Note: the PDK is modified. The flow below ran on ASAP7 with modified .lib files, in which the cells' delays, pin capacitances and power were randomly rescaled. The results are therefore not those of the original ASAP7. The other PDK files (.lef, .gds, wire RC) are unchanged.

[config.mk]
export PLATFORM = asap7
export DESIGN_NAME = instr_encoder32
export DESIGN_NICKNAME = d
export VERILOG_FILES = /design/src/rtl/mips_pkg.sv /design/src/rtl/instr_pack.sv /design/src/rtl/instr_encoder32.sv
export SDC_FILE = /design/constraint.sdc
export NUM_CORES = 1
export LEC_CHECK = 0
export BUFFER_PORTS_ARGS = -buffer_cell BUFx3_ASAP7_75t_R
export CAP_MARGIN = 20
export CORE_MARGIN = 0.5
export CORE_UTILIZATION = 45
export CORNER = TC
export DETAILED_ROUTE_END_ITERATION = 12
export GPL_TIMING_DRIVEN = 1
export PLACE_DENSITY = 0.74
export SYNTH_ARGS = -nofsm -noshare
export SYNTH_HDL_FRONTEND = slang
export SYNTH_SLANG_ARGS = --single-unit
export TC_NLDM_LIB_FILES = /design/modified/asap7sc7p5t_AO_RVT_TT_nldm_211120.lib /design/modified/asap7sc7p5t_INVBUF_RVT_TT_nldm_220122.lib /design/modified/asap7sc7p5t_OA_RVT_TT_nldm_211120.lib /design/modified/asap7sc7p5t_SIMPLE_RVT_TT_nldm_211120.lib /design/modified/asap7sc7p5t_SEQ_RVT_TT_nldm_220123.lib
[constraint.sdc]
# times in ps, capacitances in fF
create_clock -name clock -period 650 [get_ports clock]
set_input_delay 32.5 -clock clock [delete_from_list [all_inputs] [get_ports clock]]
set_output_delay 32.5 -clock clock [all_outputs]
set_load 0.5 [all_outputs]
[src/rtl/mips_pkg.sv]
// Shared MIPS encoding constants and command classes, used by the program-load
// encoder and by the control decoder.
package mips_pkg;

    localparam logic [5:0] OP_R       = 6'b000000;
    localparam logic [5:0] OP_LW      = 6'b100011;
    localparam logic [5:0] OP_SW      = 6'b101011;
    localparam logic [5:0] OP_BEQ     = 6'b000100;
    localparam logic [5:0] OP_BNE     = 6'b000101;
    localparam logic [5:0] OP_J       = 6'b000010;
    localparam logic [5:0] OP_JAL     = 6'b000011;
    localparam logic [2:0] OP_I_PREFIX = 3'b001;
    localparam logic [5:0] FUNCT_JR   = 6'b001000;

    // Codes 9-15 are reserved and rejected by the encoder.
    typedef enum logic [3:0] {
        CLS_R   = 4'd0,
        CLS_JR  = 4'd1,
        CLS_I   = 4'd2,
        CLS_LW  = 4'd3,
        CLS_SW  = 4'd4,
        CLS_BEQ = 4'd5,
        CLS_BNE = 4'd6,
        CLS_J   = 4'd7,
        CLS_JAL = 4'd8
    } cmd_class_e;

    typedef enum logic [1:0] {
        ST_IDLE,
        ST_LOAD,
        ST_FLUSH,
        ST_DONE
    } enc_state_e;

endpackage

[src/rtl/instr_pack.sv]
// Combinational field packer: command class plus operand fields to a 32-bit
// MIPS instruction word, with a flag that is low for reserved classes.
module instr_pack
    import mips_pkg::*;
(
    input  logic [3:0]  cmd_class,
    input  logic [2:0]  cmd_iop,
    input  logic [4:0]  cmd_rs,
    input  logic [4:0]  cmd_rt,
    input  logic [4:0]  cmd_rd,
    input  logic [4:0]  cmd_shamt,
    input  logic [5:0]  cmd_funct,
    input  logic [15:0] cmd_imm,
    input  logic [25:0] cmd_target,
    output logic [31:0] word,
    output logic        legal
);

    always_comb begin
        // NOTE: every output gets a default before the case so no latch is inferred.
        word  = '0;
        legal = 1'b1;
        case (cmd_class)
            CLS_R:   word = {OP_R, cmd_rs, cmd_rt, cmd_rd, cmd_shamt, cmd_funct};
            CLS_JR:  word = {OP_R, cmd_rs, 15'b0, FUNCT_JR};
            CLS_I:   word = {OP_I_PREFIX, cmd_iop, cmd_rs, cmd_rt, cmd_imm};
            CLS_LW:  word = {OP_LW, cmd_rs, cmd_rt, cmd_imm};
            CLS_SW:  word = {OP_SW, cmd_rs, cmd_rt, cmd_imm};
            CLS_BEQ: word = {OP_BEQ, cmd_rs, cmd_rt, cmd_imm};
            CLS_BNE: word = {OP_BNE, cmd_rs, cmd_rt, cmd_imm};
            CLS_J:   word = {OP_J, cmd_target};
            CLS_JAL: word = {OP_JAL, cmd_target};
            default: legal = 1'b0;
        endcase
    end

endmodule

[src/rtl/instr_encoder32.sv]
// Program loader: accepts encoded-instruction commands and streams the packed
// words into instruction memory, one word per cycle, from a start address.
module instr_encoder32
    import mips_pkg::*;
#(
    parameter int ADDR_W = 14
) (
    input  logic              clock,
    input  logic              reset,
    input  logic              start,
    input  logic [ADDR_W-1:0] base_addr,
    input  logic              cmd_valid,
    output logic              cmd_ready,
    input  logic [3:0]        cmd_class,
    input  logic [2:0]        cmd_iop,
    input  logic [4:0]        cmd_rs,
    input  logic [4:0]        cmd_rt,
    input  logic [4:0]        cmd_rd,
    input  logic [4:0]        cmd_shamt,
    input  logic [5:0]        cmd_funct,
    input  logic [15:0]       cmd_imm,
    input  logic [25:0]       cmd_target,
    input  logic              cmd_last,
    output logic              imem_we,
    output logic [ADDR_W-1:0] imem_addr,
    output logic [31:0]       imem_wdata,
    output logic              busy,
    output logic              done,
    output logic              err,
    output logic [ADDR_W:0]   count
);

    localparam logic [ADDR_W:0] COUNT_MAX = {1'b1, {ADDR_W{1'b0}}};

    enc_state_e        state;
    logic [ADDR_W-1:0] wr_ptr;
    logic [31:0]       pack_word;
    logic              pack_legal;
    logic              handshake;

    instr_pack u_pack (
        .cmd_class  (cmd_class),
        .cmd_iop    (cmd_iop),
        .cmd_rs     (cmd_rs),
        .cmd_rt     (cmd_rt),
        .cmd_rd     (cmd_rd),
        .cmd_shamt  (cmd_shamt),
        .cmd_funct  (cmd_funct),
        .cmd_imm    (cmd_imm),
        .cmd_target (cmd_target),
        .word       (pack_word),
        .legal      (pack_legal)
    );

    assign cmd_ready = (state == ST_LOAD);
    assign busy      = (state == ST_LOAD) || (state == ST_FLUSH);
    assign done      = (state == ST_DONE);
    assign handshake = cmd_valid && cmd_ready;

    always_ff @(posedge clock) begin
        if (reset) begin
            state      <= ST_IDLE;
            wr_ptr     <= '0;
            imem_we    <= 1'b0;
            imem_addr  <= '0;
            imem_wdata <= '0;
            err        <= 1'b0;
            count      <= '0;
        end else begin
            // NOTE: non-blocking assignments keep every register sampling pre-edge values.
            imem_we <= 1'b0;
            case (state)
                ST_IDLE: begin
                    if (start) begin
                        state  <= ST_LOAD;
                        wr_ptr <= base_addr;
                        count  <= '0;
                        err    <= 1'b0;
                    end
                end
                ST_LOAD: begin
                    if (handshake) begin
                        if (pack_legal) begin
                            imem_we    <= 1'b1;
                            imem_addr  <= wr_ptr;
                            imem_wdata <= pack_word;
                            wr_ptr     <= wr_ptr + 1'b1;
                            if (count != COUNT_MAX)
                                count <= count + 1'b1;
                        end else begin
                            err <= 1'b1;
                        end
                        if (cmd_last)
                            state <= ST_FLUSH;
                    end
                end
                // The final write is on the port during FLUSH; nothing else to wait for.
                ST_FLUSH: state <= ST_DONE;
                ST_DONE:  state <= ST_IDLE;
                default:  state <= ST_IDLE;
            endcase
        end
    end

endmodule

[asap7_excerpts/config.mk]
# Some lines of asap7/config.mk
# A value set with ?= is a default, which the design's own settings replace.
export DONT_USE_CELLS          = *x1p*_ASAP7* *xp*_ASAP7*
export DONT_USE_CELLS          += SDF* ICG*
export IO_PLACER_H             ?= M4
export IO_PLACER_V             ?= M5
export MIN_ROUTING_LAYER       ?= M2
export MIN_CLK_ROUTING_LAYER   ?= M4
export MAX_ROUTING_LAYER       ?= M7
[asap7_excerpts/tech.lef]
# Some lines of asap7/lef/asap7_tech_1x_201209.lef
LAYER M1
  TYPE ROUTING ;
  DIRECTION VERTICAL ;
  PITCH 0.036 ;
  WIDTH 0.018 ;
END M1
LAYER M2
  TYPE ROUTING ;
  DIRECTION HORIZONTAL ;
  WIDTH 0.018 ;
  PITCH 0.045 0.036 ;
END M2
LAYER M3
  TYPE ROUTING ;
  DIRECTION VERTICAL ;
  PITCH 0.036 ;
  WIDTH 0.018 ;
END M3
LAYER M4
  TYPE ROUTING ;
  DIRECTION HORIZONTAL ;
  PITCH 0.048 ;
  WIDTH 0.024 ;
END M4
LAYER M5
  TYPE ROUTING ;
  DIRECTION VERTICAL ;
  PITCH 0.048 ;
  WIDTH 0.024 ;
END M5
LAYER M6
  TYPE ROUTING ;
  DIRECTION HORIZONTAL ;
  PITCH 0.064 ;
  WIDTH 0.032 ;
END M6
LAYER M7
  TYPE ROUTING ;
  DIRECTION VERTICAL ;
  PITCH 0.064 ;
  WIDTH 0.032 ;
  TYPE ROUTING ;
  DIRECTION VERTICAL ;
END M7
# Some lines of asap7/lef/asap7sc7p5t_28_R_1x_220121a.lef
SITE asap7sc7p5t
  CLASS CORE ;
  SIZE 0.054 BY 0.270 ;
END asap7sc7p5t
[asap7_excerpts/setRC.tcl]
# Some lines of asap7/setRC.tcl
# kohm/um and fF/um, for estimates until the routed wires are extracted.
set_layer_rc -layer M2 -resistance 4.62311E-02 -capacitance 1.84542E-01
set_layer_rc -layer M3 -resistance 3.63251E-02 -capacitance 1.53955E-01
set_layer_rc -layer M4 -resistance 2.03083E-02 -capacitance 1.89434E-01
set_layer_rc -layer M5 -resistance 1.93005E-02 -capacitance 1.71593E-01
set_layer_rc -layer M6 -resistance 1.18619E-02 -capacitance 1.76146E-01
set_layer_rc -layer M7 -resistance 1.25311E-02 -capacitance 1.47030E-01
set_wire_rc -signal -resistance 3.23151E-02 -capacitance 1.73323E-01
set_wire_rc -clock -resistance 5.13971E-02 -capacitance 1.44549E-01
[asap7_excerpts/modified/cells.lib]
/* Modified .lib (not the original ASAP7 values) */
/* An excerpt, not the whole library; the values are the modified ones that the flow read. It holds,
   for a selection of cell families, the type with the most instances after synthesis of the first
   run. It also covers part of the worst setup path after synthesis of the first run. Delay tables
   are given for some arcs of that path, cut to the rows and columns near its slews and loads. Where
   several tables fit an arc's edges, the slowest sets its delay; tables that set no delay on this
   path are left out. The other tables are samples, cut to their first index points. All files have
   the units and conditions of the first. Everything else is left out. */
/* /design/modified/asap7sc7p5t_AO_RVT_TT_nldm_211120.lib (modified) */
library (asap7sc7p5t_AO_RVT_TT_nldm_211120) {
  delay_model : table_lookup;
  capacitive_load_unit (1,ff);
  leakage_power_unit : "1pW";
  time_unit : "1ps";
  voltage_unit : "1V";
  nom_voltage : 0.7;
  lu_table_template (delay_template_7x7_x1) {
    variable_1 : input_net_transition;
    variable_2 : total_output_net_capacitance;
  }
  cell (AO21x1_ASAP7_75t_R) {
    area : 0.08748;
    leakage_power () {
      value : 66.7332;
    }
    pin (Y) {
      direction : output;
      function : "(A1 * A2) + (B)";
      max_capacitance : 46.08;
      timing () {
        related_pin : "A1";
        timing_sense : positive_unate;
        timing_type : combinational;
        cell_rise (delay_template_7x7_x1) {
          index_1 ("5, 10");
          index_2 ("0.72, 1.44, 2.88");
          values ( \
            "15.4822, 18.521, 24.0427", \
            "16.511, 19.5483, 25.0649" \
          );
        }
      }
    }
    pin (A1) {
      direction : input;
      capacitance : 0.411459;
    }
    pin (A2) {
      direction : input;
      capacitance : 0.421815;
    }
    pin (B) {
      direction : input;
      capacitance : 0.422345;
    }
  }
}
/* /design/modified/asap7sc7p5t_INVBUF_RVT_TT_nldm_220122.lib (modified) */
library (asap7sc7p5t_INVBUF_RVT_TT_nldm_211120) {
  lu_table_template (delay_template_7x7_x1) {
    variable_1 : input_net_transition;
    variable_2 : total_output_net_capacitance;
  }
  power_lut_template (power_template_7x7_x1) {
    variable_1 : input_transition_time;
    variable_2 : total_output_net_capacitance;
  }
  cell (BUFx2_ASAP7_75t_R) {
    area : 0.0729;
    leakage_power () {
      value : 103.684;
    }
    pin (Y) {
      direction : output;
      function : "A";
      max_capacitance : 92.16;
      internal_power () {
        related_pin : "A";
        rise_power (power_template_7x7_x1) {
          index_1 ("5, 10");
          index_2 ("1.44, 2.88, 5.76");
          values ( \
            "0.149462, 0.156609, 0.163064", \
            "0.146327, 0.152881, 0.16019" \
          );
        }
      }
    }
    pin (A) {
      direction : input;
      capacitance : 0.438109;
    }
  }
  cell (BUFx6f_ASAP7_75t_R) {
    area : 0.1458;
    pin (Y) {
      direction : output;
      function : "A";
      max_capacitance : 184.32;
      timing () {
        related_pin : "A";
        timing_sense : positive_unate;
        timing_type : combinational;
        cell_fall (delay_template_7x7_x1) {
          index_1 ("10, 20, 40, 80");
          index_2 ("2.88, 5.76");
          values ( \
            "12.3801, 13.9553", \
            "14.8823, 16.4352", \
            "19.0916, 20.7216", \
            "24.9049, 26.6793" \
          );
        }
      }
    }
    pin (A) {
      direction : input;
      capacitance : 0.986353;
    }
  }
  cell (INVx1_ASAP7_75t_R) {
    area : 0.04374;
    leakage_power () {
      value : 32.7416;
    }
    pin (Y) {
      direction : output;
      function : "!A";
      max_capacitance : 46.08;
      timing () {
        related_pin : "A";
        timing_sense : negative_unate;
        timing_type : combinational;
        cell_rise (delay_template_7x7_x1) {
          index_1 ("5, 10");
          index_2 ("0.72, 1.44, 2.88");
          values ( \
            "7.66694, 10.9238, 17.2888", \
            "9.65629, 12.8936, 19.2173" \
          );
        }
      }
    }
    pin (A) {
      direction : input;
      capacitance : 0.551736;
    }
  }
}
/* /design/modified/asap7sc7p5t_OA_RVT_TT_nldm_211120.lib (modified) */
library (asap7sc7p5t_OA_RVT_TT_nldm_211120) {
  lu_table_template (delay_template_7x7_x1) {
    variable_1 : input_net_transition;
    variable_2 : total_output_net_capacitance;
  }
  power_lut_template (power_template_7x7_x1) {
    variable_1 : input_transition_time;
    variable_2 : total_output_net_capacitance;
  }
  cell (OA21x2_ASAP7_75t_R) {
    area : 0.10206;
    leakage_power () {
      value : 112.028;
    }
    pin (Y) {
      direction : output;
      function : "(A1 * B) + (A2 * B)";
      max_capacitance : 92.16;
      internal_power () {
        related_pin : "B";
        when : "(!A1 * A2)";
        rise_power (power_template_7x7_x1) {
          index_1 ("5, 10, 20");
          index_2 ("1.44, 2.88");
          values ( \
            "0.23342, 0.244699", \
            "0.228443, 0.239383", \
            "0.22282, 0.227884" \
          );
        }
      }
    }
    pin (A1) {
      direction : input;
      capacitance : 0.427107;
    }
    pin (A2) {
      direction : input;
      capacitance : 0.450366;
    }
    pin (B) {
      direction : input;
      capacitance : 0.440944;
    }
  }
  cell (OAI21x1_ASAP7_75t_R) {
    area : 0.11664;
    pin (Y) {
      direction : output;
      function : "(!A1 * !A2) + (!B)";
      max_capacitance : 46.08;
      timing () {
        related_pin : "B";
        timing_sense : negative_unate;
        timing_type : combinational;
        when : "(!A1 * A2)";
        cell_rise (delay_template_7x7_x1) {
          index_1 ("20, 40, 80");
          index_2 ("0.72, 1.44");
          values ( \
            "12.8773, 15.7139", \
            "17.1299, 21.1711", \
            "22.9121, 28.5293" \
          );
        }
      }
    }
    pin (A1) {
      direction : input;
      capacitance : 0.856548;
    }
    pin (A2) {
      direction : input;
      capacitance : 0.733423;
    }
    pin (B) {
      direction : input;
      capacitance : 0.963031;
    }
  }
}
/* /design/modified/asap7sc7p5t_SIMPLE_RVT_TT_nldm_211120.lib (modified) */
library (asap7sc7p5t_SIMPLE_RVT_TT_nldm_211120) {
  lu_table_template (delay_template_7x7_x1) {
    variable_1 : input_net_transition;
    variable_2 : total_output_net_capacitance;
  }
  cell (AND3x1_ASAP7_75t_R) {
    area : 0.08748;
    leakage_power () {
      value : 61.4636;
    }
    pin (Y) {
      direction : output;
      function : "(A * B * C)";
      max_capacitance : 46.08;
      timing () {
        related_pin : "A";
        timing_sense : positive_unate;
        timing_type : combinational;
        cell_rise (delay_template_7x7_x1) {
          index_1 ("5, 10");
          index_2 ("0.72, 1.44, 2.88");
          values ( \
            "21.9032, 25.6856, 32.1542", \
            "23.199, 27.0287, 33.423" \
          );
        }
      }
    }
    pin (A) {
      direction : input;
      capacitance : 0.566165;
    }
    pin (B) {
      direction : input;
      capacitance : 0.530894;
    }
    pin (C) {
      direction : input;
      capacitance : 0.530198;
    }
  }
  cell (NAND2x1_ASAP7_75t_R) {
    area : 0.08748;
    leakage_power () {
      value : 45.6178;
    }
    pin (Y) {
      direction : output;
      function : "(!A) + (!B)";
      max_capacitance : 46.08;
      timing () {
        related_pin : "A";
        timing_sense : negative_unate;
        timing_type : combinational;
        cell_rise (delay_template_7x7_x1) {
          index_1 ("5, 10, 20");
          index_2 ("0.72, 1.44");
          values ( \
            "8.30168, 10.673", \
            "9.674, 12.1232", \
            "12.6006, 15.0036" \
          );
        }
      }
    }
    pin (A) {
      direction : input;
      capacitance : 0.841656;
    }
    pin (B) {
      direction : input;
      capacitance : 0.841781;
    }
  }
  cell (NOR2x1_ASAP7_75t_R) {
    area : 0.08748;
    leakage_power () {
      value : 38.5695;
    }
    pin (Y) {
      direction : output;
      function : "(!A * !B)";
      max_capacitance : 46.08;
      timing () {
        related_pin : "A";
        timing_sense : negative_unate;
        timing_type : combinational;
        cell_rise (delay_template_7x7_x1) {
          index_1 ("5, 10, 20");
          index_2 ("0.72, 1.44");
          values ( \
            "12.155, 15.8294", \
            "14.1242, 17.8276", \
            "17.2507, 21.3716" \
          );
        }
      }
    }
    pin (A) {
      direction : input;
      capacitance : 0.781061;
    }
    pin (B) {
      direction : input;
      capacitance : 0.7934;
    }
  }
  cell (OR3x1_ASAP7_75t_R) {
    area : 0.08748;
    leakage_power () {
      value : 57.2962;
    }
    pin (Y) {
      direction : output;
      function : "(A) + (B) + (C)";
      max_capacitance : 46.08;
    }
    pin (A) {
      direction : input;
      capacitance : 0.585594;
    }
    pin (B) {
      direction : input;
      capacitance : 0.547531;
    }
    pin (C) {
      direction : input;
      capacitance : 0.547815;
    }
  }
  cell (OR4x1_ASAP7_75t_R) {
    area : 0.10206;
    pin (Y) {
      direction : output;
      function : "(A) + (B) + (C) + (D)";
      max_capacitance : 46.08;
      timing () {
        related_pin : "D";
        timing_sense : positive_unate;
        timing_type : combinational;
        cell_fall (delay_template_7x7_x1) {
          index_1 ("10, 20, 40");
          index_2 ("1.44, 2.88");
          values ( \
            "51.3436, 59.4591", \
            "53.6626, 61.7771", \
            "57.8449, 65.9184" \
          );
        }
      }
    }
    pin (A) {
      direction : input;
      capacitance : 0.590213;
    }
    pin (B) {
      direction : input;
      capacitance : 0.546336;
    }
    pin (C) {
      direction : input;
      capacitance : 0.542299;
    }
    pin (D) {
      direction : input;
      capacitance : 0.56156;
    }
  }
  cell (OR5x1_ASAP7_75t_R) {
    area : 0.11664;
    pin (Y) {
      direction : output;
      function : "(A) + (B) + (C) + (D) + (E)";
      max_capacitance : 46.08;
      timing () {
        related_pin : "E";
        timing_sense : positive_unate;
        timing_type : combinational;
        cell_fall (delay_template_7x7_x1) {
          index_1 ("5, 10, 20, 40, 80");
          index_2 ("0.72, 1.44, 2.88, 5.76, 11.52");
          values ( \
            "55.8767, 61.4825, 70.3927, 84.9871, 110.226", \
            "57.232, 62.7927, 71.7544, 86.3437, 111.574", \
            "59.5502, 65.1173, 74.0716, 88.6585, 113.912", \
            "63.5238, 69.1078, 78.0494, 92.6345, 117.878", \
            "69.4859, 75.1732, 84.2396, 98.9589, 124.306" \
          );
        }
      }
    }
    pin (A) {
      direction : input;
      capacitance : 0.511494;
    }
    pin (B) {
      direction : input;
      capacitance : 0.46497;
    }
    pin (C) {
      direction : input;
      capacitance : 0.463326;
    }
    pin (D) {
      direction : input;
      capacitance : 0.46395;
    }
    pin (E) {
      direction : input;
      capacitance : 0.500885;
    }
  }
  cell (TIELOx1_ASAP7_75t_R) {
    area : 0.04374;
    leakage_power () {
      value : 1.44036;
    }
    pin (L) {
      direction : output;
      function : "0";
    }
  }
  cell (XNOR2x2_ASAP7_75t_R) {
    area : 0.16038;
    leakage_power () {
      value : 201.056;
    }
    pin (Y) {
      direction : output;
      function : "(A * B) + (!A * !B)";
      max_capacitance : 92.16;
      timing () {
        related_pin : "A";
        timing_sense : positive_unate;
        timing_type : combinational;
        when : "B";
        cell_rise (delay_template_7x7_x1) {
          index_1 ("5, 10, 20");
          index_2 ("1.44, 2.88, 5.76");
          values ( \
            "26.366, 30.8157, 38.4571", \
            "27.7562, 32.2053, 39.8482", \
            "30.463, 34.8973, 42.5119" \
          );
        }
      }
    }
    pin (A) {
      direction : input;
      capacitance : 0.885116;
    }
    pin (B) {
      direction : input;
      capacitance : 0.855717;
    }
  }
}
/* /design/modified/asap7sc7p5t_SEQ_RVT_TT_nldm_220123.lib (modified) */
library (asap7sc7p5t_SEQ_RVT_TT_nldm_220123) {
  lu_table_template (delay_template_7x7) {
    variable_1 : input_net_transition;
    variable_2 : total_output_net_capacitance;
  }
  power_lut_template (passive_power_template_7x1) {
    variable_1 : input_transition_time;
  }
  cell (DFFHQNx1_ASAP7_75t_R) {
    area : 0.2916;
    leakage_power () {
      value : 144.734;
    }
    pin (QN) {
      direction : output;
      function : "IQN";
      max_capacitance : 46.08;
      timing () {
        related_pin : "CLK";
        timing_sense : non_unate;
        timing_type : rising_edge;
        cell_fall (delay_template_7x7) {
          index_1 ("5, 10");
          index_2 ("0.72, 1.44, 2.88");
          values ( \
            "56.7456, 63.2864, 73.6811", \
            "58.9191, 65.4581, 75.8539" \
          );
        }
      }
    }
    pin (CLK) {
      direction : input;
      capacitance : 0.41302;
      internal_power () {
        when : "(!D * !QN)";
        fall_power (passive_power_template_7x1) {
          index_1 ("5, 10, 20");
          values ( \
            "0.723035, 0.71871, 0.711278" \
          );
        }
      }
    }
    pin (D) {
      direction : input;
      capacitance : 0.486175;
    }
    ff (IQN,IQNN) {
      clocked_on : "CLK";
      next_state : "!D";
    }
  }
}
Results with the modified .lib:
# ---- Use of the excerpt's cells after synthesis of the first run
# cell n area_um2
set synth_cell_usage {}
lappend synth_cell_usage {INVx1 82 3.587}
lappend synth_cell_usage {DFFHQNx1 78 22.745}
lappend synth_cell_usage {BUFx2 71 5.176}
lappend synth_cell_usage {OA21x2 56 5.715}
lappend synth_cell_usage {AO21x1 38 3.324}
lappend synth_cell_usage {NAND2x1 27 2.362}
lappend synth_cell_usage {OR3x1 20 1.750}
lappend synth_cell_usage {OR4x1 15 1.531}
lappend synth_cell_usage {AND3x1 14 1.225}
lappend synth_cell_usage {NOR2x1 13 1.137}
lappend synth_cell_usage {OAI21x1 10 1.166}
lappend synth_cell_usage {OR5x1 7 0.816}
lappend synth_cell_usage {XNOR2x2 1 0.160}
lappend synth_cell_usage {BUFx6f 1 0.146}
lappend synth_cell_usage {TIELOx1 1 0.044}
lappend synth_cell_usage {{types not in the excerpt (16)} 110 13.982}
lappend synth_cell_usage {{all cells} 544 64.866}

# ---- Slew, load and delay along the worst setup path after synthesis of the first run
# No wires, ideal clock.
dict set report synth_launch {
  path_type {register -> register}
  launch_clock_arrival_ps 0.0
}
# cell arc edges in_slew_ps load_cap_fF cell_delay_ps
set synth_arcs {}
lappend synth_arcs {DFFHQNx1 {CLK -> QN} {rise -> fall} 0.0 0.99 57.0}
lappend synth_arcs {BUFx6f {A -> Y} {fall -> fall} 26.3 4.36 17.0}
lappend synth_arcs {OR5x1 {E -> Y} {fall -> fall} 7.1 2.97 71.4}
lappend synth_arcs {OR2x2 {B -> Y} {fall -> fall} 39.6 1.68 41.5}
lappend synth_arcs {OR4x1 {D -> Y} {fall -> fall} 15.7 2.01 55.9}
lappend synth_arcs {OR5x1 {E -> Y} {fall -> fall} 28.8 0.96 63.2}
lappend synth_arcs {OAI21x1 {B -> Y} {fall -> rise} 22.2 0.49 12.4}
dict set report synth_capture {
  arrival_ps 318.4
  required_ps 623.3
  setup_slack_ps 304.9
}

Results with the modified .lib:
==> impl_metrics.json, run 1 <==
{
  "grt_max_degree": 44,
  "cts_hold_buf": 0,
  "post-cts-setup-buffer-count": 0,
  "final_nets": 737,
  "drt_wl_total_um": 1449,
  "combPwrFrac_pct": 18.5,
  "ys_seq_area_share_pct": 35.06,
  "slew_headroom_pct": 33.98,
  "drt_drc_violations_left": 0,
  "fmax_ghz": 2.275,
  "path_max_fanout": 19,
  "seqPwrFrac_pct": 59.3,
  "synthTopCellsByArea": "DFFHQNx1, OA21x2, BUFx2, OA211x2, INVx1",
  "hold_ws_ps": 2.479,
  "antenna_cells": 0,
  "drt-pass1-iter-count": 4,
  "drtAntennaViolNets": 0,
  "final_hold_viol_count": 0,
  "r2r_slack_ps": 223,
  "p_sw_share_pct": 22.56,
  "start_kind": "register",
  "clock_sinks": 78,
  "synth_cells": 544,
  "syn_nets": 638,
  "p_clk_share_pct": 22.2,
  "clk_pin_slew_ps": 16,
  "power.switching_w": 0.00007588,
  "track_usage_pct": 10.30,
  "cts_buffers": 9,
  "required_ps": 618,
  "leakagePower_nw": 49.63,
  "overflow": 0,
  "clock_skew_ps": 2.809,
  "htreeDepth": 3,
  "synthArstFlopShare_pct": 0,
  "clockBufferDepth": 2,
  "dp_hpwl_um": 1058,
  "finalCritPeriodShare_pct": 67.63,
  "power_w": 0.0003364,
  "start_util_pct": 45.75,
  "die_h_um": 13.01,
  "peakVddDrop_mv": 1.133,
  "port_buffers": 158,
  "grt_pass1_wl_um": 2232,
  "finalNonFillerCells": 735,
  "insertion_delay_ps": 42,
  "die_area_um2": 169.2,
  "wl_per_cell_um": 1.971,
  "coreArea_um2": 141.8,
  "gp_congestion": 0.5771,
  "synth_common_cells": "INVx1, DFFHQNx1, BUFx2",
  "drv_slew": 0,
  "min_path_type": "in2reg",
  "vias": 5329,
  "rsz0062_at_grt": "no",
  "drt_iter0_drc": 150,
  "num_io_pins": 160,
  "area.growth.synth_to_final_pct": 19.89,
  "synth_top_area_cell": "DFFHQNx1",
  "synth_warnings": 1,
  "layout-drive-gt1-share_pct": 44.51,
  "num_rows": 44,
  "utilization_pct": 54.85,
  "synth-seq-cells": 78,
  "dp_cells": 720,
  "cp.arrival_ps": 407,
  "avgSynthCellArea_um2": 0.1192,
  "synthFlopType": "DFFHQNx1",
  "cts_resized": 0,
  "grt_pass1_vias": 4943,
  "intPower_w": 0.0002605,
  "maxCapViolations": 0,
  "netlist_area_um2": 64.87,
  "setup_viol": 0,
  "setup_tns_ps": 0,
  "criticalPathCategory": "reg2out",
  "die_w_um": 13.01,
  "worst_pin_slew_ps": 211.3,
  "finalCriticalPeriod_ps": 439.6,
  "synth_cell_types": 31,
  "cts_tree": "built",
  "root_buffer": "BUFx4",
  "vias_per_cell": 7.250,
  "crit_path_end_kind": "output pin",
  "power.density_mw_per_mm2": 4326,
  "synth.most_common_cell": "INVx1",
  "status": "completed",
  "synth_top_area_share_pct": 35.06
}
[power by group through the flow]
| stage | Sequential, W | Combinational (W) | Clock, W |
|---|---|---|---|
| after floorplan | 0.000204 | 0.0000454 | 0 |
| after global placement | 0.000205 | 0.0000612 | 0 |
| after detailed placement | 0.000205 | 0.0000620 | 0 |
| after CTS | 0.000199 | 0.0000622 | 0.0000759 |
| after global routing | 0.000200 | 0.0000655 | 0.0000799 |
| final | 0.000199 | 0.0000623 | 0.0000747 |
[placed cells by master, fill, tap and decap left out]
master / synthesis / final
AND5x1: 3 / 3
AO21x1: 38 / 38
AND4x1: 1 / 1
XNOR2x2: 1 / 1
AOI211x1: 2 / 2
NAND2x1: 27 / 27
OAI21x1: 10 / 10
NAND3x1: 1 / 1
OR4x1: 15 / 15
NOR2x1: 13 / 13
BUFx12f: 0 / 1
AO221x1: 12 / 12
AO31x2: 6 / 6
INVx3: 0 / 1
TIELOx1: 1 / 1
OR2x2: 8 / 8
NOR3x1: 3 / 3
AO22x1: 2 / 2
INVx1: 82 / 82
DFFHQNx1: 78 / 78
INVx2: 1 / 2
OA211x2: 32 / 32
OA21x2: 56 / 56
INVx4: 0 / 1
BUFx4: 0 / 9
AO32x1: 16 / 16
BUFx4f: 0 / 3
AND3x1: 14 / 14
BUFx3: 1 / 160
AOI21x1: 10 / 10
OR3x1: 20 / 20
AND2x2: 8 / 8
OR5x1: 7 / 7
AOI221x1: 4 / 4
[layer usage]
layer  vias to the layer above  routed length (um)  global-route usage [%]
M1                        2068                   -                       -
M2                        2817                 550                   23.60
M3                         372                 656                   19.63
M4                          72                 190                   3.758
M5                           0                  52                   3.373
M6                           0                   0                       0
M7                           -                   0                       0
[state kept, by name, summed over array words and instances (netlist names)]
signal      cells
count          15
err             1
imem_addr      14
imem_wdata     31
imem_we         1
state           2
wr_ptr         14
[metrics by stage]
step | setup WS (ps) | cell area, um^2
after floorplan | 304.9 | 64.87
after global placement | 237.1 | 76.02
after CTS | 214.3 | 77.77
after detailed placement | 222.8 | 76.28
after global routing | 190.4 | 77.77
final | 210.4 | 77.77
[cell families (layout without fill, tap and decap cells)]
group / Yosys count / after routing / share of synthesized area [%]
AO/OA/AOI/OAI: 188 / 188 / 33.22
buffers and inverters: 156 / 259 / 13.96
AND/OR/NAND/NOR: 120 / 120 / 17.44
flip-flops: 78 / 78 / 35.06
other: 1 / 1 / 0.06743
XOR/XNOR: 1 / 1 / 0.2472
[final timing paths]
| kind | start | end | depth (start not counted) |
|---|---|---|---|
| worst max register to register | state[0] | wr_ptr[3] | 6 |
| worst max-delay path | state[0] | busy | 5 |
| worst min register to register | imem_wdata[31] | imem_wdata[31] | 2 |
| worst min-delay path | reset | wr_ptr[4] | 2 |
[area by class of cell]
type	instances	area (um^2)
clock buffers	12	1.268
clock inverters	3	0.2187
fillers	782	64.01
inverters	83	3.645
multi-input cells	309	33.02
flip-flops and latches	78	22.74
well taps	88	2.566
tie cells	1	0.04374
repair buffers	161	14.26
[worst max-delay path, stage by stage, from the launching register on]
cell and delay [ps]:
DFFHQNx1 105, INVx1 37, NAND2x1 58, INVx1 90
OR2x2 56, BUFx3 13
Power figures use the tool's default switching activity.
==> inputs of run 2 (changes only) <==
--- a/config.mk
+++ b/config.mk
@@ -5,6 +5,7 @@
 export SDC_FILE = /design/constraint.sdc
 export NUM_CORES = 1
 export LEC_CHECK = 0
+export ABC_AREA = 1
 export BUFFER_PORTS_ARGS = -buffer_cell BUFx3_ASAP7_75t_R
 export CAP_MARGIN = 20
 export CORE_MARGIN = 0.5
@@ -12,7 +13,7 @@
 export CORNER = TC
 export DETAILED_ROUTE_END_ITERATION = 12
 export GPL_TIMING_DRIVEN = 1
-export PLACE_DENSITY = 0.74
+export PLACE_DENSITY = 0.76
 export SYNTH_ARGS = -nofsm -noshare
 export SYNTH_HDL_FRONTEND = slang
 export SYNTH_SLANG_ARGS = --single-unit
==> constraint.sdc (replaced) <==
# times in ps, capacitances in fF
create_clock -name clock -period 400 [get_ports clock]
set_input_delay 20 -clock clock [delete_from_list [all_inputs] [get_ports clock]]
set_output_delay 20 -clock clock [all_outputs]
set_load 0.5 [all_outputs]
Results with the modified .lib:
==> run 2 against run 1 <==
Compared with the run above:
- wire length increased by 13%
- critical endpoint is now imem_wdata[0]
- critical path depth increased by 5
- first-iteration DRC count decreased by 10%
- largest power group unchanged
- flip-flop and latch count unchanged
==> impl_metrics.json, run 2 <==
{
  "synth-seq-cells": 78,
  "htreeDepth": 3,
  "coreArea_um2": 163.1,
  "clockBufferDepth": 2,
  "peakVddDrop_mv": 2.486,
  "drt_iter0_drc": 135,
  "fin_area_um2": 98.15,
  "regMostFlops": "imem_wdata",
  "num_io_pins": 160,
  "most-common-layout-cells": "BUFx3, INVx1, BUFx2",
  "dp_hpwl_um": 1137,
  "top_regs": "imem_wdata (31), count (15)",
  "die_h_um": 13.89,
  "cp.arrival_ps": 360,
  "overflow": 0,
  "clk_pin_slew_ps": 16,
  "setup_tns_ps": 0,
  "synth_top_area_share_pct": 30.40,
  "synthArstFlopShare_pct": 0,
  "multi_input_area_um2": 43.24,
  "path_cells": "INVx2 -> NAND2x2 -> INVx3 -> NAND2x2 -> NOR2x1 -> INVx2 -> AO21x1 -> INVx1 -> AOI21x1 -> BUFx2",
  "synth.most_common_cell": "INVx1",
  "track_usage_pct": 10.63,
  "intPower_w": 0.0004405,
  "p_sw_share_pct": 27.00,
  "largest_register_ff_count": 31,
  "synthFlopType": "DFFHQNx1",
  "fillers": 921,
  "final_hold_viol_count": 0,
  "min_path_type": "in2reg",
  "drt_drc_violations_left": 0,
  "cts_tree": "built",
  "drt_wl_total_um": 1638,
  "layout_commonest_cell": "BUFx3",
  "grt_pass1_vias": 6031,
  "required_ps": 429,
  "leakagePower_nw": 58.23,
  "vias": 6132,
  "clock_sinks": 78,
  "drt-pass1-iter-count": 2,
  "seqPwrFrac_pct": 55.1,
  "slew_headroom_pct": 40.29,
  "avgSynthCellArea_um2": 0.1130,
  "post-cts-setup-buffer-count": 0,
  "power.density_mw_per_mm2": 6148,
  "port_buffers": 158,
  "finalCriticalPeriod_ps": 330.4,
  "synthTopCellsByArea": "DFFHQNx1, AOI21x1, NAND2x1, AO21x1, INVx1",
  "setup_ws_ps": 69.65,
  "combPwrFrac_pct": 24.6,
  "path_max_fanout": 47,
  "synth_top_area_cell": "DFFHQNx1",
  "ys_seq_area_share_pct": 30.40,
  "netlist_area_um2": 74.81,
  "gp_congestion": 0.5330,
  "final_nets": 997,
  "placed_cell_area_um2": 89.10,
  "critPathMaxStageDelay_ps": 84,
  "fmax_ghz": 3.027,
  "status": "completed",
  "crit_slowest_cell": "DFFHQNx1",
  "die_area_um2": 193.0,
  "grt_pass1_wl_um": 2708,
  "maxCapViolations": 0,
  "cts_resized": 0,
  "finalCritPeriodShare_pct": 82.59,
  "antenna_cells": 0,
  "drtAntennaViolNets": 0,
  "power_w": 0.0006034,
  "critPathTopFamily": "buffers and inverters",
  "synth_cell_types": 23,
  "insertion_delay_ps": 43,
  "layout-drive-gt1-share_pct": 34.25,
  "worst_pin_slew_ps": 191.1,
  "crit_path_end_kind": "register",
  "die_w_um": 13.89,
  "start_kind": "register",
  "critical_path_buf_inv_count": 5,
  "power.switching_w": 0.0001629,
  "drv_slew": 0,
  "p_clk_share_pct": 20.3,
  "vias_per_cell": 6.120,
  "seq_area_um2": 22.74,
  "post-place-ws_ps": 74.82,
  "cts_hold_buf": 104,
  "rsz0062_at_grt": "no",
  "criticalPathCategory": "reg2reg",
  "synth_warnings": 1,
  "area.growth.synth_to_final_pct": 31.20,
  "root_buffer": "BUFx4",
  "synth_cells": 662,
  "grt_max_degree": 72,
  "hold_ws_ps": 2.221,
  "clock_skew_ps": 3.225,
  "synth_common_cells": "INVx1, NAND2x1, AO21x1, AOI21x1, DFFHQNx1",
  "start_util_pct": 45.87,
  "setup_viol": 0,
  "syn_nets": 756,
  "cts_buffers": 9,
  "wl_per_cell_um": 1.635,
  "num_rows": 47
}
-- run 2: worst paths after layout --
kind / from / cells after the start / slack (ps) / to
worst min-delay path: base_addr[9] / 4 / 2 / wr_ptr[9]
worst min register to register: imem_addr[8] / 1 / 59 / imem_addr[8]
worst max-delay path: state[0] / 10 / 70 / imem_wdata[0]
worst max register to register: state[0] / 10 / 70 / imem_wdata[0]
-- run 2: cell families (layout without fill, tap and decap cells) --
kind of cell,count (synthesis),count (layout),share of synthesized area (%)
compound gates,217,217,31.38
simple gates,189,189,25.36
buf+inv,172,418,11.73
flops,78,78,30.40
xor+xnor,5,5,1.072
other cells,1,1,0.05847
-- run 2: per-layer routing --
| layer | global-route usage [%] | wire, um | up-vias |
|---|---|---|---|
| M3 | 20.94 | 789 | 304 |
| M2 | 24.21 | 632 | 3117 |
| M7 | 0 | 0 | - |
| M1 | - | - | 2576 |
| M6 | 0 | 0 | 0 |
| M4 | 2.384 | 118 | 135 |
| M5 | 4.301 | 98 | 0 |
-- run 2: layout make-up --
cell class	instances	share of cell area, %
clock buffer	10	1.055
clock inverter	6	0.4456
inverter	134	6.090
multi-input combinational	411	44.06
sequential	78	23.17
tap	94	2.793
tie	1	0.04456
timing repair buffer	268	22.34
-- run 2: through the flow --
step / instances / utilization [%]
2_1_floorplan: 662 / -
6_report: 1002 / 60.18
4_1_cts: 1002 / 60.18
3_5_place_dp: 882 / 54.63
5_1_grt: 1002 / 60.18
3_3_place_gp: 882 / 54.63
-- run 2: worst register-to-register path, delay by kind of cell, from the launching register on --
family,cells,stage delay [ps]
buf+inv,5,135
flops,1,84
simple gates,3,52
compound gates,2,48
-- run 2: power groups by stage --
stage	registers (W)	clock network, W	logic [W]
2_1_floorplan	0.000340	0	0.0000932
3_3_place_gp	0.000342	0	0.000131
3_5_place_dp	0.000342	0	0.000132
4_1_cts	0.000332	0.000124	0.000149
5_1_grt	0.000333	0.000131	0.000157
6_report	0.000332	0.000122	0.000149
==> inputs of run 3 (changes only) <==
--- a/config.mk
+++ b/config.mk
@@ -13,7 +13,7 @@
 export CORNER = TC
 export DETAILED_ROUTE_END_ITERATION = 12
 export GPL_TIMING_DRIVEN = 1
-export PLACE_DENSITY = 0.76
+export PLACE_DENSITY = 0.73
 export SYNTH_ARGS = -nofsm -noshare
 export SYNTH_HDL_FRONTEND = slang
 export SYNTH_SLANG_ARGS = --single-unit
==> constraint.sdc (replaced) <==
# times in ps, capacitances in fF
create_clock -name clock -period 350 [get_ports clock]
set_input_delay 17.5 -clock clock [delete_from_list [all_inputs] [get_ports clock]]
set_output_delay 17.5 -clock clock [all_outputs]
set_load 0.5 [all_outputs]
Results with the modified .lib:
==> run 3 against run 2 <==
Compared with the run above:
- count of clock-buffer cells in the layout is the same
- power grew 16%
- register-to-register slack lost 23 ps
- clock skew decreased by 0.96 ps
- fmax up 8.8%
- hold slack better by 0.73 ps
- sequential share of layout area shrank 0.34 points
- core utilization is 0.89 points higher
- critical path depth did not move
- combinational power increased by 17%
- non-clock buffer count rose by 15
- critical endpoint is now imem_wdata[22]
- critical path type unchanged
==> impl_metrics.json, run 3 (synthesized netlist as in run 2, its figures left out) <==
{
  "drv_slew": 0,
  "grt_pass1_wl_um": 2782,
  "htreeDepth": 3,
  "most-common-layout-cells": "BUFx3, INVx1, BUFx2",
  "coreArea_um2": 163.1,
  "final_hold_viol_count": 0,
  "maxCapViolations": 0,
  "die_area_um2": 193.0,
  "start_kind": "register",
  "min_path_type": "in2reg",
  "die_w_um": 13.89,
  "clock_skew_ps": 2.261,
  "combPwrFrac_pct": 24.8,
  "finalNonFillerCells": 1017,
  "crit_path_end_kind": "register",
  "critPathMaxStageDelay_ps": 84,
  "clk_pin_slew_ps": 17,
  "intPower_w": 0.0005079,
  "r2r-start": "state[0]",
  "layout_commonest_cell": "BUFx3",
  "path_cells": "INVx2 -> NAND2x2 -> INVx3 -> NAND2x2 -> NOR2x1 -> INVx2 -> BUFx3 -> AO21x1 -> AOI21x1 -> BUFx2",
  "crit_slowest_cell": "DFFHQNx1",
  "num_io_pins": 160,
  "vias": 6340,
  "r2r_slack_ps": 46,
  "drtAntennaViolNets": 0,
  "cp.arrival_ps": 334,
  "final_nets": 1012,
  "slew_headroom_pct": 61.98,
  "area.growth.synth_to_final_pct": 33.15,
  "antenna_cells": 0,
  "criticalPathCategory": "reg2reg",
  "path_max_fanout": 34,
  "wl_per_cell_um": 1.666,
  "finalCriticalPeriod_ps": 303.7,
  "crit_end": "imem_wdata[22]",
  "crit_start": "state[0]",
  "leakagePower_nw": 59.31,
  "root_buffer": "BUFx4",
  "grt_pass1_vias": 6513,
  "power.switching_w": 0.0001933,
  "p_clk_share_pct": 21.1,
  "status": "completed",
  "setup_tns_ps": 0,
  "top_regs": "imem_wdata (31), count (15)",
  "drt_drc_violations_left": 0,
  "r2r_end": "imem_wdata[22]",
  "regMostFlops": "imem_wdata",
  "rsz0062_at_grt": "no",
  "gp_congestion": 0.5203,
  "required_ps": 381,
  "ff2ff_path_depth": 10,
  "drt-pass1-iter-count": 5,
  "clock_sinks": 78,
  "vias_per_cell": 6.234,
  "layout-drive-gt1-share_pct": 35.32,
  "drt_wl_total_um": 1694,
  "start_util_pct": 45.87,
  "dp_cells": 886,
  "hold_ws_ps": 2.955,
  "track_usage_pct": 10.97,
  "num_rows": 47,
  "seqPwrFrac_pct": 54.2,
  "p_sw_share_pct": 27.57,
  "die_h_um": 13.89,
  "dp_hpwl_um": 1203,
  "clockBufferDepth": 2,
  "hold_depth": 4,
  "power.density_mw_per_mm2": 7041,
  "finalCritPeriodShare_pct": 86.77,
  "grt_max_degree": 71,
  "port_buffers": 158,
  "peakVddDrop_mv": 2.335,
  "cts_buffers": 9,
  "drt_iter0_drc": 86,
  "overflow": 0,
  "cts_tree": "built",
  "setup_viol": 0,
  "largest_register_ff_count": 31,
  "worst_pin_slew_ps": 121.7,
  "insertion_delay_ps": 43,
  "fmax_ghz": 3.293,
  "cts_resized": 0
}
## run 3: cell types whose count changed in the layout (fill, tap and decap cells not counted)
cell,before,now
INVx5,0,1
BUFx3,164,168
CKINVDCx5p33,0,1
BUFx2,104,115
INVx2,6,4
## run 3: metal layers
metal | global-route usage [%] | routed length [um] | vias to the layer above
M7 | 0 | 0 | -
M6 | 0 | 0 | 0
M4 | 3.083 | 118 | 128
M1 | - | - | 2606
M2 | 22.65 | 608 | 3282
M3 | 23.57 | 874 | 324
M5 | 3.702 | 94 | 0
## run 3: worst min path at each step
stage / start / end
finish: cmd_valid / err
global route: cmd_imm[9] / imem_wdata[9]
CTS: cmd_target[19] / imem_wdata[19]
detailed placement: cmd_target[25] / imem_wdata[25]
global placement: cmd_target[2] / imem_wdata[2]
floorplan: cmd_rt[0] / imem_wdata[16]
## run 3: per-stage QoR
stage	total power (W)	utilization, %	area, um^2	setup WS (ps)
after CTS	0.0007036	61.08	99.61	50.36
after detailed placement	0.0005443	54.85	89.45	56.52
after global placement	0.0005419	54.85	89.45	58.18
final	0.0007013	61.08	99.61	46.32
after floorplan	0.0004952	-	74.81	74.67
after global routing	0.0007213	61.08	99.61	31.69
## run 3: final cells by class
type	instances	area, um^2
tap	94	2.741
fill	851	63.48
tie	1	0.04374
multi-input combinational	411	43.24
clock inverter	6	0.7436
sequential	78	22.74
clock buffer	10	1.035
inverter	134	5.978
timing repair buffer	283	23.08
## run 3: power by group through the flow
stage	Combinational (W)	Sequential, W	Clock (W)
after floorplan	0.000106	0.000389	0
after global placement	0.000151	0.000391	0
after detailed placement	0.000153	0.000391	0
after CTS	0.000173	0.000380	0.000150
after global routing	0.000183	0.000380	0.000157
final	0.000174	0.000380	0.000148
## run 3: critical path, delay by kind of cell (launching register included)
kind | cells | cell delay (ps)
buffers and inverters | 5 | 123
flip-flops | 1 | 84
AND/OR/NAND/NOR | 3 | 41
AO/OA/AOI/OAI | 2 | 36
## run 3: what timing repair did
| item | CTS | global route |
|---|---|---|
| setup buffers | 0 | 0 |
| hold buffers | 115 | 0 |
| endpoints found under the hold margin | 38 | 0 |
